==> src/rtl/mips_pkg.sv <==
// Shared encodings for the multicycle MIPS control unit: opcodes, FSM states,
// ALU/PC select codes and the bundled control word.
package mips_pkg;

  localparam logic [5:0] OP_RTYPE = 6'b000000;
  localparam logic [5:0] OP_J     = 6'b000010;
  localparam logic [5:0] OP_BEQ   = 6'b000100;
  localparam logic [5:0] OP_ADDI  = 6'b001000;
  localparam logic [5:0] OP_LW    = 6'b100011;
  localparam logic [5:0] OP_SW    = 6'b101011;

  typedef enum logic [3:0] {
    S_FETCH    = 4'd0,
    S_DECODE   = 4'd1,
    S_MEMADR   = 4'd2,
    S_MEMRD    = 4'd3,
    S_MEMWB    = 4'd4,
    S_MEMWR    = 4'd5,
    S_RTYPE_EX = 4'd6,
    S_RTYPE_WB = 4'd7,
    S_BEQ_EX   = 4'd8,
    S_JUMP_EX  = 4'd9,
    S_ADDI_EX  = 4'd10,
    S_ADDI_WB  = 4'd11,
    S_TRAP     = 4'd12
  } state_t;

  typedef enum logic [1:0] {
    ALUOP_ADD   = 2'b00,
    ALUOP_SUB   = 2'b01,
    ALUOP_FUNCT = 2'b10
  } aluop_t;

  typedef enum logic [1:0] {
    SRCB_REG      = 2'b00,
    SRCB_FOUR     = 2'b01,
    SRCB_IMM      = 2'b10,
    SRCB_IMM_SHL2 = 2'b11
  } alusrcb_t;

  typedef enum logic [1:0] {
    PCSRC_ALU    = 2'b00,
    PCSRC_ALUOUT = 2'b01,
    PCSRC_JUMP   = 2'b10
  } pcsrc_t;

  typedef struct packed {
    logic     pcwrite;
    logic     branch;
    logic     iord;
    logic     memread;
    logic     memwrite;
    logic     irwrite;
    logic     regdst;
    logic     memtoreg;
    logic     regwrite;
    logic     alusrca;
    alusrcb_t alusrcb;
    aluop_t   aluop;
    pcsrc_t   pcsrc;
    logic     illegal;
  } ctrl_t;

endpackage

==> src/rtl/mc_control_outs.sv <==
// State-to-control decode. Pure Moore except the FETCH IR/PC loads, which
// wait for the memory to deliver the instruction.
module mc_control_outs
  import mips_pkg::*;
(
  input  state_t state,
  input  logic   ready,
  output ctrl_t  ctrl
);

  always_comb begin
    // NOTE: the whole word defaults to zero first so no state path can infer a latch.
    ctrl = '0;
    case (state)
      S_FETCH: begin
        ctrl.memread = 1'b1;
        ctrl.alusrcb = SRCB_FOUR;
        ctrl.irwrite = ready;
        ctrl.pcwrite = ready;
      end
      S_DECODE:   ctrl.alusrcb = SRCB_IMM_SHL2;
      S_MEMADR: begin
        ctrl.alusrca = 1'b1;
        ctrl.alusrcb = SRCB_IMM;
      end
      S_MEMRD: begin
        ctrl.memread = 1'b1;
        ctrl.iord    = 1'b1;
      end
      S_MEMWB: begin
        ctrl.memtoreg = 1'b1;
        ctrl.regwrite = 1'b1;
      end
      S_MEMWR: begin
        ctrl.memwrite = 1'b1;
        ctrl.iord     = 1'b1;
      end
      S_RTYPE_EX: begin
        ctrl.alusrca = 1'b1;
        ctrl.aluop   = ALUOP_FUNCT;
      end
      S_RTYPE_WB: begin
        ctrl.regdst   = 1'b1;
        ctrl.regwrite = 1'b1;
      end
      S_BEQ_EX: begin
        ctrl.alusrca = 1'b1;
        ctrl.aluop   = ALUOP_SUB;
        ctrl.pcsrc   = PCSRC_ALUOUT;
        ctrl.branch  = 1'b1;
      end
      S_ADDI_EX: begin
        ctrl.alusrca = 1'b1;
        ctrl.alusrcb = SRCB_IMM;
      end
      S_ADDI_WB:  ctrl.regwrite = 1'b1;
      S_JUMP_EX: begin
        ctrl.pcsrc   = PCSRC_JUMP;
        ctrl.pcwrite = 1'b1;
      end
      S_TRAP:     ctrl.illegal = 1'b1;
      default:    ctrl = '0;
    endcase
  end

endmodule

==> src/rtl/mc_control.sv <==
// Multicycle MIPS control FSM: state register, latched opcode and next-state
// logic; output decoding lives in mc_control_outs.
module mc_control
  import mips_pkg::*;
#(
  parameter bit MEM_HS  = 1'b1,
  parameter bit ADDI_EN = 1'b1
) (
  input  logic       clk,
  input  logic       reset,
  input  logic [5:0] opcode,
  input  logic       mem_ready,
  output logic       pcwrite,
  output logic       branch,
  output logic       iord,
  output logic       memread,
  output logic       memwrite,
  output logic       irwrite,
  output logic       regdst,
  output logic       memtoreg,
  output logic       regwrite,
  output logic       alusrca,
  output logic [1:0] alusrcb,
  output logic [1:0] aluop,
  output logic [1:0] pcsrc,
  output logic       illegal,
  output logic [3:0] state
);

  state_t     state_q, state_d;
  logic [5:0] op_q;
  logic       ready;
  ctrl_t      ctrl;

  // Reset masks the handshake so FETCH never loads IR/PC while held in reset.
  assign ready = (MEM_HS ? mem_ready : 1'b1) & ~reset;

  always_ff @(posedge clk or posedge reset) begin
    if (reset) begin
      state_q <= S_FETCH;
      op_q    <= '0;
    end else begin
      // NOTE: non-blocking, so op_q and state_q both see pre-edge values.
      state_q <= state_d;
      if (state_q == S_DECODE) op_q <= opcode;
    end
  end

  always_comb begin
    state_d = state_q;
    case (state_q)
      S_FETCH:    if (ready) state_d = S_DECODE;
      S_DECODE: begin
        case (opcode)
          OP_LW, OP_SW: state_d = S_MEMADR;
          OP_RTYPE:     state_d = S_RTYPE_EX;
          OP_BEQ:       state_d = S_BEQ_EX;
          OP_J:         state_d = S_JUMP_EX;
          OP_ADDI:      state_d = ADDI_EN ? S_ADDI_EX : S_TRAP;
          default:      state_d = S_TRAP;
        endcase
      end
      S_MEMADR:   state_d = (op_q == OP_LW) ? S_MEMRD : S_MEMWR;
      S_MEMRD:    if (ready) state_d = S_MEMWB;
      S_MEMWR:    if (ready) state_d = S_FETCH;
      S_RTYPE_EX: state_d = S_RTYPE_WB;
      S_ADDI_EX:  state_d = S_ADDI_WB;
      default:    state_d = S_FETCH;
    endcase
  end

  mc_control_outs u_outs (
    .state (state_q),
    .ready (ready),
    .ctrl  (ctrl)
  );

  assign pcwrite  = ctrl.pcwrite;
  assign branch   = ctrl.branch;
  assign iord     = ctrl.iord;
  assign memread  = ctrl.memread;
  assign memwrite = ctrl.memwrite;
  assign irwrite  = ctrl.irwrite;
  assign regdst   = ctrl.regdst;
  assign memtoreg = ctrl.memtoreg;
  assign regwrite = ctrl.regwrite;
  assign alusrca  = ctrl.alusrca;
  assign alusrcb  = ctrl.alusrcb;
  assign aluop    = ctrl.aluop;
  assign pcsrc    = ctrl.pcsrc;
  assign illegal  = ctrl.illegal;
  assign state    = state_q;

endmodule

==> config.mk <==
export PLATFORM = asap7
export DESIGN_NAME = mc_control
export DESIGN_NICKNAME = d
export VERILOG_FILES = /design/src/rtl/mips_pkg.sv /design/src/rtl/mc_control_outs.sv /design/src/rtl/mc_control.sv
export SDC_FILE = /design/constraint.sdc
export NUM_CORES = 1
export LEC_CHECK = 0
export ABC_CLOCK_PERIOD_IN_PS = 280
export BUFFER_PORTS_ARGS = -buffer_cell BUFx2_ASAP7_75t_R
export CAP_MARGIN = 10
export CORE_AREA = 0.8 0.8 5.9 6.1
export CORNER = TC
export CTS_CLUSTER_DIAMETER = 8
export DETAILED_ROUTE_END_ITERATION = 16
export DIE_AREA = 0 0 6.7 6.9
export PLACE_DENSITY_LB_ADDON = 0.1
export SLEW_MARGIN = 20
export SYNTH_ARGS = -nofsm -noshare
export SYNTH_HDL_FRONTEND = slang
export SYNTH_SLANG_ARGS = --single-unit
==> constraint.sdc <==
# times in ps, capacitances in fF
create_clock -name clk -period 280 [get_ports clk]
set_input_delay 56 -clock clk [delete_from_list [all_inputs] [get_ports clk]]
set_output_delay 56 -clock clk [all_outputs]
set_load 1 [all_outputs]
Word level (Yosys, flattened, before mapping) --
Index checks and enable logic that the tools add are counted.
Cells by class: bitwise gates (word level) 2, equal/unequal tests 21, reduce and logical (&&, ||, !) cells 9, multiplexer cells 20
Operators with widths (number):
- 4-bit one-hot mux with 7 select lines | 1
- 4-bit equality test, second input constant | 5
- 4-bit one-hot mux with 5 select lines | 1
- 6-bit equality test, second input constant | 3
- 4-bit by 3-bit equality test with 1-bit output, second input constant | 4
- 4-bit two-way mux | 3
- 1-bit two-way mux | 10
- 4-bit by 2-bit equality test with 1-bit output, second input constant | 2
- 2-bit one-hot mux with 2 select lines | 2
- 2-bit OR reduction | 4
- 6-bit by 2-bit equality test with 1-bit output, second input constant | 1
- 6-bit by 3-bit equality test with 1-bit output, second input constant | 1
- 6-bit by 4-bit equality test with 1-bit output, second input constant | 1
- 6-bit logical NOT | 1
- 2-bit by 1-bit inequality test with 1-bit output, second input constant | 3
- 2-bit one-hot mux with 3 select lines | 1
- 4-bit by 1-bit equality test with 1-bit output, second input constant | 1
- 4-bit logical NOT | 1
- 4-bit OR reduction | 1
- 3-bit two-way mux | 1
- 3-bit AND reduction | 1
- 3-bit OR reduction | 1
- 1-bit one-hot mux with 2 select lines | 1
- 1-bit bitwise AND | 1
- 1-bit inverter | 1
Word-level totals: word-level logic and storage cells 54, output and inout port bits 21, bits in registers 10

Depth between registers and ports, before layout --
Gate-level depths: netlist of the first run.
depth in word-level cells 4, gate-level depth with buffers 6, gate-level depth less buffers 5

Modules after synthesis --
From an unflattened synthesis of the first run, not the netlist that was laid out.
Unflattened totals: cell total of the unflattened synthesis 112, area, all modules 13.399 um^2
Modules (own cells, without submodules):
- mc_control | times used 1, cells an instance 74, area an instance 9.725 um^2
- mc_control_outs | times used 1, cells an instance 38, area an instance 3.674 um^2

Worst setup path after synthesis of the first run --
Ideal clock, no wire load.
kind reg-to-output, start point register state_q[3], in the netlist state[3], end point output aluop[0], path buffers 2, arrival 193.5 ps, data required time 224.0 ps, slack 30.5 ps, stages on the path, launching flop included 6, path through DFFASRHQNx1 > BUFx3 > INVx2 > AND2x2 > AND3x1 > BUFx2
Between the ends: cells in the longest elaborated chain, start to end 2, elaborated cells between the ends (all ways) 3, those cells by class 2 x eq/ne; 1 x mux
Ends and longest elaborated chain:
- from (decl) | line mc_control.sv:30 | state_t state_q, state_d;
- from (signal assigned) | line mc_control.sv:44 | state_q <= state_d;
- 4-bit equality test / 4-bit by 3-bit equality test with 1-bit output (equally long branches) | line mc_control_outs.sv:14 | case (state)
- 2-bit one-hot mux with 2 select lines (*) | line mc_control_outs.sv:14
- to (decl) | line mc_control.sv:24 | output logic [1:0] aluop,
Mark *: on every way between the ends. The rest lies on a longest branch, timed or not.

Worst setup path in the final report of the first run --
start point register state_q[3], in the netlist state[3], end point output pcsrc[0]
Between the ends: cells in the longest elaborated chain, start to end 2, elaborated cells between the ends (all ways) 3, those cells by class 2 x eq/ne; 1 x mux
Ends and longest elaborated chain:
- 4-bit equality test | line mc_control_outs.sv:14
- 2-bit one-hot mux with 2 select lines (*) | line mc_control_outs.sv:14
- to (decl) | line mc_control.sv:25 | output logic [1:0] pcsrc,
Marks and branches as above.

==> flow_metrics.env, run 1 <==
export IMPL_grtUsageTotal=0.0842
export IMPL_io_buffers=29
export IMPL_vias=1197
export IMPL_boundaryPins=30
export IMPL_hold_path_class="input pin to async pin"
export IMPL_clockPowerShare=0.076
export IMPL_drc=0
export IMPL_cap_violations=0
export IMPL_grt_max_degree=13
export IMPL_comb_power_share=0.731
export IMPL_area_growth_pct=45.7
export IMPL_setup_violations=8
export IMPL_post_drt_wl_per_cell_um=1.55
export IMPL_critPathArrivalTime_ps=231
export IMPL_routabilityCongestion=0.511
export IMPL_synth_area_um2=12.8
export IMPL_reg2reg_depth=6
export IMPL_wl_m4_um=27
export IMPL_outcome="finished with violations"
export IMPL_worst_slew_pin_slew_ps=61.7
export IMPL_cts_root_buf="BUFx2"
export IMPL_power_frac_seq=0.193
export IMPL_hold_ws_ps=16.3
export IMPL_dp_hpwl_um=214
export IMPL_row_count=19
export IMPL_grt_pass1_vias=1146
export IMPL_period_needed_ps=287
export IMPL_power_switching_uw=193
export IMPL_synth_cell_types=33
export IMPL_die_area_um2=46.2
export IMPL_place_ws_ps=14.4
export IMPL_start_util=0.490
export IMPL_synth_area_top_cells="DFFASRHQNx1 (30%), AND3x1 (7.5%), OA21x2 (7.2%), NAND2x1 (6.9%), AND2x2 (4.1%)"
export IMPL_report_final_slew_viol_count=0
export IMPL_wirelength_um=299
export IMPL_path_class="register to primary output"
export IMPL_nets=165
export IMPL_synth_top_area_cell="DFFASRHQNx1"
export IMPL_clock_fmax_mhz=3480
export IMPL_drt_vias_per_instance=6.20
export IMPL_cp_start_kind="register"
export IMPL_p_int_uw=307
export IMPL_relSlewSlack=0.807
export IMPL_design_core_area_um2=26.0
export IMPL_power_density_nw_per_um2=26900
export IMPL_die_x_um=6.70
export IMPL_fin_ws_ps=-7.25
export IMPL_antenna_left=0
export IMPL_htree_levels=1
export IMPL_route_m3_wl_um=152
export IMPL_hold_viol=0
export IMPL_layout_common_cells="BUFx3 (25), BUFx2 (22)"
export IMPL_antenna_cells=0
export IMPL_overflow=0
export IMPL_drtIter0Drc=40
export IMPL_critPathMaxFanout=5
export IMPL_final_period_utilization=1.03
export IMPL_numPlacedInstances=177
export IMPL_cts_path_max_buffers=2
export IMPL_cts_tree="built"
export IMPL_grt_pass1_wl_um=497
export IMPL_yosysTopAreaCellShare=0.297
export IMPL_p_leak_uw=0.0166
export IMPL_clock_skew_ps=2.34
export IMPL_cp_required_ps=224
export IMPL_synth_avg_cell_area_um2=0.124
export IMPL_yosysWarnings=1
export IMPL_insertion_delay_ps=40
export IMPL_layout_drive_gt1_share=0.548
export IMPL_dieHeight_um=6.90
export IMPL_drt_pass1_iterations=2
export IMPL_violations="negative setup slack"
export IMPL_switching_share=0.386
export IMPL_ys_ff_latch=10
export IMPL_syn_inst=103
export IMPL_cts_buffers=3
export IMPL_instances_no_fill=193
export IMPL_rsz0062_at_grt="yes"
export IMPL_peakVddDrop_v=0.0129
export IMPL_dr_max_layer_used="M5"
export IMPL_numClockSinks=10
export IMPL_routedLengthm2_um=108
export IMPL_final_common_cell="BUFx3"
export IMPL_cp_end_kind="primary output"
export IMPL_seq_area_frac_synth=0.297
export IMPL_clk_pin_slew_ps=20
export IMPL_fillers=138
-- what timing repair did --
action                     4_1_cts  5_1_grt
pin swaps                        5        5
setup buffers                    9        3
gates resized for setup         15       12
hold buffers                     0        0
setup endpoints to repair       14       12
-- state kept, by name, indices dropped and copies added (netlist names) --
signal / count
op_q: 6
state: 4
-- cell families (layout without fill, tap and decap cells) --
kind of cell,count (synthesis),after routing,share of synthesized area
simple gates,45,45,0.326
compound gates,22,22,0.194
buf+inv,21,64,0.131
flops,10,10,0.297
xor+xnor,3,3,0.0377
fa+ha+maj,1,1,0.0103
other cells,1,10,0.00343
-- power groups by stage --
stage          clock network, uW  registers (uW)  logic, uW
4_1_cts                     38.0            95.7        337
3_3_place_gp                   0             103        283
2_1_floorplan                  0            91.5        235
3_5_place_dp                   0             103        285
6_report                    37.8            96.7        366
5_1_grt                     39.6            98.4        383
-- critical path, stage by stage (launching register included) --
cell and delay (ps):
DFFASRHQNx1 79, BUFx3 34, INVx3 11, AND2x4 21, AND3x4 29, BUFx6f 17
-- final cells by class --
| cell class | instances | area, um2 | area share |
|---|---|---|---|
| inverters | 10 | 0.598 | 0.0322 |
| well taps | 38 | 1.11 | 0.0596 |
| repair buffers | 50 | 4.45 | 0.239 |
| tie cells | 10 | 0.437 | 0.0235 |
| clock buffers | 4 | 0.394 | 0.0212 |
| flip-flops and latches | 10 | 3.79 | 0.204 |
| multi-input cells | 71 | 7.81 | 0.420 |
-- synthesized netlist by cell type --
| cell type | instances |
|---|---|
| XOR2x2 | 1 |
| AND3x1 | 11 |
| NAND2x1 | 10 |
| OAI21x1 | 1 |
| BUFx3 | 2 |
| NAND3x1 | 1 |
| INVx1 | 6 |
| INVx8 | 1 |
| BUFx6f | 1 |
| AND3x2 | 1 |
| DFFASRHQNx1 | 10 |
| BUFx12f | 1 |
| XNOR2x2 | 2 |
| AND4x2 | 1 |
| AOI221x1 | 1 |
| BUFx2 | 7 |
| NOR2x1 | 4 |
| OA21x2 | 9 |
| MAJx2 | 1 |
| AO21x2 | 1 |
| OA22x2 | 1 |
| OR4x1 | 3 |
| OA211x2 | 1 |
| AO221x1 | 1 |
| AND5x1 | 1 |
| OA33x2 | 1 |
| AO21x1 | 4 |
| OR3x1 | 5 |
| AO32x1 | 2 |
| TIEHIx1 | 1 |
| AND2x2 | 6 |
| AND4x1 | 2 |
| INVx2 | 3 |
-- per-layer routing --
metal | vias to the layer above | track usage
M1 | 449 | -
M2 | 634 | 0.205
M3 | 88 | 0.158
M4 | 26 | 0.0304
M5 | 0 | 0.0219
M6 | 0 | 0
M7 | - | 0
-- worst paths after layout --
path | start | end | slack, ps
max reg2reg | state[0]$_DFFE_PP0P_ | state[2]$_DFFE_PP0P_ | 13
max in group asynchronous | reset | state[3]$_DFFE_PP0P_ | 212
min in group clk | opcode[4] | op_q[4]$_DFFE_PP0P_ | 42
min reg2reg | op_q[2]$_DFFE_PP0P_ | op_q[2]$_DFFE_PP0P_ | 70
min | reset | state[1]$_DFFE_PP0P_ | 16
max | state[3]$_DFFE_PP0P_ | pcsrc[0] | -7
-- stage by stage --
step                instance area (um2)  total power [uW]  setup TNS (ps)   util
global route                       18.6               521            -116  0.714
floorplan                          13.2               326               0      -
detailed placement                 16.1               388               0  0.617
finish                             18.6               500           -39.9  0.714
global placement                   16.1               386               0  0.617
CTS                                17.8               471           -13.1  0.685
(Power assumes the default switching activity.)
==> inputs of run 2 (changes only) <==
--- a/config.mk
+++ b/config.mk
@@ -8,11 +8,13 @@
 export ABC_CLOCK_PERIOD_IN_PS = 280
 export BUFFER_PORTS_ARGS = -buffer_cell BUFx2_ASAP7_75t_R
 export CAP_MARGIN = 10
-export CORE_AREA = 0.8 0.8 5.9 6.1
+export CELL_PAD_IN_SITES_DETAIL_PLACEMENT = 0
+export CELL_PAD_IN_SITES_GLOBAL_PLACEMENT = 1
+export CORE_AREA = 0.8 0.8 6.7 6.9
 export CORNER = TC
 export CTS_CLUSTER_DIAMETER = 8
 export DETAILED_ROUTE_END_ITERATION = 16
-export DIE_AREA = 0 0 6.7 6.9
+export DIE_AREA = 0 0 7.5 7.7
 export PLACE_DENSITY_LB_ADDON = 0.1
 export SLEW_MARGIN = 20
 export SYNTH_ARGS = -nofsm -noshare
==> run 2 against run 1 <==
Effect of this change: sequential cell count did not move; count of clock-buffer cells in the layout unchanged; hold slack gained 25 ps; wire length grew 2.7%; clock skew fell by 0.19 ps; critical path depth unchanged; the run still ends with negative setup slack unresolved; register-to-register slack improved by 14 ps; global-route usage is 1.4 points lower; sequential power fell by 4.8%; largest power group unchanged; via count fell by 0.17%.
==> flow_metrics.env, run 2 (synthesized netlist as in run 1, its figures left out) <==
export IMPL_clock_fmax_mhz=3500
export IMPL_critPathArrivalTime_ps=230
export IMPL_period_needed_ps=286
export IMPL_dr_max_layer_used="M5"
export IMPL_drtIter0Drc=21
export IMPL_clk_pin_slew_ps=21
export IMPL_finalSetupTns_ps=-6.95
export IMPL_largest_register_ff_count=6
export IMPL_fillers=216
export IMPL_overflow=0
export IMPL_crit_path_cell_trace="BUFx3 > AND3x4 > AND4x2 > AO21x1 > BUFx3"
export IMPL_cp_slowest_cell="DFFASRHQNx1"
export IMPL_cap_violations=0
export IMPL_relSlewSlack=0.839
export IMPL_power_density_nw_per_um2=26900
export IMPL_fin_ws_ps=-6.06
export IMPL_violations="negative setup slack"
export IMPL_routabilityCongestion=0.484
export IMPL_cp_depth=5
export IMPL_dp_hpwl_um=225
export IMPL_grtUsageTotal=0.0698
export IMPL_die_x_um=7.50
export IMPL_hold_path_class="input pin to register"
export IMPL_htree_levels=1
export IMPL_largest_register="op_q"
export IMPL_rsz0062_at_grt="yes"
export IMPL_cp_required_ps=224
export IMPL_wl_m4_um=21
export IMPL_route_m3_wl_um=145
export IMPL_reg2reg_depth=6
export IMPL_cts_buffers=3
export IMPL_path_class="register to primary output"
export IMPL_placed_cell_area_um2=16.4
export IMPL_post_route_util=0.549
export IMPL_post_drt_wl_per_cell_um=1.50
export IMPL_numClockSinks=10
export IMPL_insertion_delay_ps=40
export IMPL_critPathMaxFanout=3
export IMPL_nets=170
export IMPL_row_count=22
export IMPL_worst_slew_pin_slew_ps=51.7
export IMPL_outcome="finished with violations"
export IMPL_final_period_utilization=1.02
export IMPL_antenna_cells=0
export IMPL_area_growth_pct=50.5
export IMPL_layout_drive_gt1_share=0.556
export IMPL_drc=0
export IMPL_vias=1195
export IMPL_report_final_slew_viol_count=0
export IMPL_hold_viol=0
export IMPL_critPathMaxStageDelay_ps=67
export IMPL_cp_start_kind="register"
export IMPL_final_area_um2=19.2
export IMPL_routedLengthm2_um=123
export IMPL_drt_vias_per_instance=5.86
export IMPL_path_buf_inv=2
export IMPL_io_buffers=29
export IMPL_clock_skew_ps=2.15
export IMPL_start_util=0.365
export IMPL_grt_pass1_wl_um=512
export IMPL_p_leak_uw=0.0171
export IMPL_boundaryPins=30
export IMPL_cp_end_kind="primary output"
export IMPL_whs_path_depth=2
export IMPL_grt_pass1_vias=1175
export IMPL_crit_family="flip-flops"
export IMPL_cts_root_buf="BUFx2"
export IMPL_final_common_cell="BUFx3"
export IMPL_drt_pass1_iterations=2
export IMPL_crit_top_cell="BUFx3"
export IMPL_cts_path_max_buffers=2
export IMPL_die_area_um2=57.8
export IMPL_cts_tree="built"
export IMPL_wirelength_um=307
export IMPL_hold_ws_ps=41.7
export IMPL_design_core_area_um2=35.0
export IMPL_peakVddDrop_v=0.0149
export IMPL_grt_max_degree=13
export IMPL_layout_common_cells="BUFx3 (26), BUFx2 (24)"
export IMPL_holdBufCountCts=0
export IMPL_setup_violations=3
export IMPL_power_uw=516
export IMPL_dieHeight_um=7.70
export IMPL_antenna_left=0
run 2: cell count changes in the layout (fill, tap and decap cells not counted), sizes merged:
cell | previous run | this run
BUF | 54 | 59
run 2: final timing paths:
check                                           from  slack [ps]              endpoint
min in group asynchronous                      reset          46  state[0]$_DFFE_PP0P_
worst min register to register   op_q[3]$_DFFE_PP0P_          70   op_q[3]$_DFFE_PP0P_
worst max-delay path            state[3]$_DFFE_PP0P_          -6               pcwrite
worst min-delay path                       opcode[4]          42   op_q[4]$_DFFE_PP0P_
max in group asynchronous                      reset         216   op_q[1]$_DFFE_PP0P_
worst max register to register  state[2]$_DFFE_PP0P_          27  state[0]$_DFFE_PP0P_
run 2: where the power goes:
group / switching, uW / internal, uW / leakage [uW]
registers: 17.3 / 74.8 / 0.00179
logic: 159 / 227 / 0.0149
clock network: 15.6 / 22.8 / 0.000443
run 2: cell type report:
type	instances	area [um2]	share of cell area
Clock buffer	4	0.394	0.0205
Multi-Input combinational cell	71	7.64	0.398
Timing Repair Buffer	55	5.06	0.263
Tie cell	10	0.437	0.0228
Inverter	10	0.598	0.0311
Tap cell	44	1.28	0.0668
Sequential cell	10	3.79	0.197
run 2: metal layers:
layer | up-vias | track usage
M6 | 0 | 0
M2 | 652 | 0.150
M3 | 60 | 0.144
M4 | 24 | 0.0272
M5 | 0 | 0.0176
M1 | 459 | -
M7 | - | 0
run 2: metrics by stage:
stage	std cells	setup WS [ps]
detailed placement	184	24.0
CTS	201	-5.82
global route	204	-15.5
global placement	184	27.8
floorplan	112	30.5
finish	204	-6.06
run 2: repair_timing:
action	in CTS	in global routing
gates resized for setup	13	9
cloned	0	0
setup buffers	13	3
pin swaps	4	3
setup endpoints to repair	13	12
==> inputs of run 3 (changes only) <==
--- a/config.mk
+++ b/config.mk
@@ -13,10 +13,13 @@
 export CORE_AREA = 0.8 0.8 6.7 6.9
 export CORNER = TC
 export CTS_CLUSTER_DIAMETER = 8
+export CTS_CLUSTER_SIZE = 8
 export DETAILED_ROUTE_END_ITERATION = 16
 export DIE_AREA = 0 0 7.5 7.7
 export PLACE_DENSITY_LB_ADDON = 0.1
 export SLEW_MARGIN = 20
 export SYNTH_ARGS = -nofsm -noshare
 export SYNTH_HDL_FRONTEND = slang
+export SYNTH_HIERARCHICAL = 1
+export SYNTH_MINIMUM_KEEP_SIZE = 0
 export SYNTH_SLANG_ARGS = --single-unit
==> run 3 against run 2 <==
Effect of this change: the run now ends clean; sequential power fell by 4.2%; critical endpoint is now regwrite; worst setup slack better by 7.7 ps; largest power group unchanged; fmax rose by 2.8%; largest cell class unchanged; clock skew about the same; combinational power decreased by 15%.
==> flow_metrics.env, run 3 <==
export IMPL_critPathMaxFanout=7
export IMPL_yosysWarnings=33
export IMPL_grt_max_degree=13
export IMPL_setup_violations=0
export IMPL_cts_root_buf="BUFx2"
export IMPL_hold_viol=0
export IMPL_r2r_end="state[3]$_DFFE_PP0P_"
export IMPL_wirelength_um=268
export IMPL_htree_levels=1
export IMPL_synth_top_flop_cell="DFFASRHQNx1"
export IMPL_seq_area_frac_synth=0.283
export IMPL_overflow=0
export IMPL_numClockSinks=10
export IMPL_fillers=238
export IMPL_holdBufCountCts=0
export IMPL_synth_cell_types=33
export IMPL_drt_vias_per_instance=5.32
export IMPL_synthArstFlopShare=1.00
export IMPL_antenna_left=0
export IMPL_outcome="completed"
export IMPL_power_density_nw_per_um2=24900
export IMPL_drc=0
export IMPL_synth_area_um2=13.4
export IMPL_cp_start_kind="register"
export IMPL_largest_register="op_q"
export IMPL_cts_buffers=3
export IMPL_cp_required_ps=224
export IMPL_ys_ff_latch=10
export IMPL_finalSetupTns_ps=0
export IMPL_insertion_delay_ps=39
export IMPL_post_drt_wl_per_cell_um=1.29
export IMPL_peakVddDrop_v=0.0131
export IMPL_syn_inst=112
export IMPL_yosysTopAreaCellShare=0.283
export IMPL_row_count=22
export IMPL_design_core_area_um2=35.0
export IMPL_synth_area_top_cells="DFFASRHQNx1 (28%), OA21x2 (7.6%), AND3x1 (7.2%), NAND2x1 (6.5%), AND2x2 (4.6%)"
export IMPL_hold_path_class="input pin to async pin"
export IMPL_relSlewSlack=0.844
export IMPL_report_final_slew_viol_count=0
export IMPL_path_class="register to primary output"
export IMPL_rsz0062_at_grt="yes"
export IMPL_drt_pass1_iterations=2
export IMPL_clock_skew_ps=2.18
export IMPL_p_leak_uw=0.0145
export IMPL_vias=1102
export IMPL_cp_end_kind="primary output"
export IMPL_critPathArrivalTime_ps=222
export IMPL_dieHeight_um=7.70
export IMPL_synth_top_area_cell="DFFASRHQNx1"
export IMPL_area_growth_pct=36.5
export IMPL_clock_fmax_mhz=3590
export IMPL_cts_tree="built"
export IMPL_cap_violations=0
export IMPL_dp_hpwl_um=218
export IMPL_largest_register_ff_count=6
export IMPL_antenna_cells=0
export IMPL_clk_pin_slew_ps=20
export IMPL_final_period_utilization=0.994
export IMPL_r2r_slack_ps=16
export IMPL_period_needed_ps=278
export IMPL_worst_slew_pin_slew_ps=50.0
export IMPL_nets=173
export IMPL_die_x_um=7.50
export IMPL_boundaryPins=30
export IMPL_grtUsageTotal=0.0593
export IMPL_cts_path_max_buffers=2
export IMPL_drtIter0Drc=22
export IMPL_power_uw=456
export IMPL_layout_common_cells="BUFx2 (31), BUFx3 (18), INVx1 (12), AND3x1 (11)"
export IMPL_r2r_start="state[1]$_DFFE_PP0P_"
export IMPL_routabilityCongestion=0.498
export IMPL_grt_pass1_wl_um=447
export IMPL_synthTopCellsByCount="INVx1 (13), AND3x1 (11), DFFASRHQNx1 (10), NAND2x1 (10), OA21x2 (10)"
export IMPL_yosysMostFrequentCell="INVx1"
export IMPL_die_area_um2=57.8
export IMPL_reg2reg_depth=7
export IMPL_io_buffers=29
export IMPL_start_util=0.383
export IMPL_final_common_cell="BUFx2"
export IMPL_layout_drive_gt1_share=0.503
export IMPL_grt_pass1_vias=1054
export IMPL_synth_avg_cell_area_um2=0.120
==> run 3: cell count changes after synthesis, moves of 2 or more <==
cell,change
INVx1,+7
BUFx2,-5
AO32x1,-2
AOI21x1,+2
BUFx4f,+2
BUFx6f,+2
INVx2,-2
OR4x1,-2
OR5x1,+2
==> run 3: where the power goes <==
part | internal (uW) | switching, uW
Combinational | 179 | 152
Sequential | 73.4 | 14.8
Clock | 22.8 | 15.0
==> run 3: logic make-up after synthesis <==
group / count (synthesis) / synth area share
DFF: 10 / 0.283
xor gates and xnor gates: 4 / 0.0490
AOI/OAI and AO/OA: 24 / 0.190
adders and majority gates: 1 / 0.00979
and+or+nand+nor: 46 / 0.325
other: 1 / 0.00326
buffers and inverters: 26 / 0.139
==> run 3: layout make-up <==
| cell class | instances | area, um2 | area share |
|---|---|---|---|
| well taps | 44 | 1.28 | 0.0702 |
| multi-input cells | 75 | 7.70 | 0.421 |
| flip-flops and latches | 10 | 3.79 | 0.207 |
| repair buffers | 48 | 3.88 | 0.212 |
| inverters | 16 | 0.802 | 0.0439 |
| clock buffers | 4 | 0.394 | 0.0215 |
| tie cells | 10 | 0.437 | 0.0239 |
==> run 3: layer usage <==
layer	wire, um	share of wire	global-route usage
M2	103	0.38	0.114
M5	6	0.022	0.0184
M4	14	0.052	0.0143
M7	0	0	0
M3	144	0.54	0.138
M6	0	0	0
==> run 3: worst max path at each step <==
stage                         startpoint                    to  cells after the start
floorplan           state[3]$_DFFE_PP0P_              regwrite                      5
global placement    state[1]$_DFFE_PP0P_  state[1]$_DFFE_PP0P_                      5
detailed placement  state[0]$_DFFE_PP0P_              regwrite                      5
CTS                 state[1]$_DFFE_PP0P_              regwrite                      5
global route        state[0]$_DFFE_PP0P_              regwrite                      5
finish              state[1]$_DFFE_PP0P_              regwrite                      5
==> run 3: repair_timing <==
item                                    4_1_cts  5_1_grt
resized for setup                             2        1
pin swaps                                     2        1
endpoints found under the setup margin        6        7
setup buffers                                 8        2
==> run 3: worst max-delay path: stages (launching register included) <==
cell and delay, ps:
DFFASRHQNx1 73, INVx4 21, NOR2x2 16, AND3x4 29, AO21x2 25, BUFx3 17
==> run 3: per-stage QoR <==
stage	std cells	setup slack [ps]	util	hold WS (ps)	cell area [um2]
CTS	205	-0.521	0.517	20.3	18.1
floorplan	121	25.2	-	57.8	13.8
global placement	193	26.3	0.485	67.5	17.0
finish	207	1.63	0.523	19.7	18.3
detailed placement	193	25.8	0.485	67.9	17.0
global route	207	-5.89	0.523	20.5	18.3
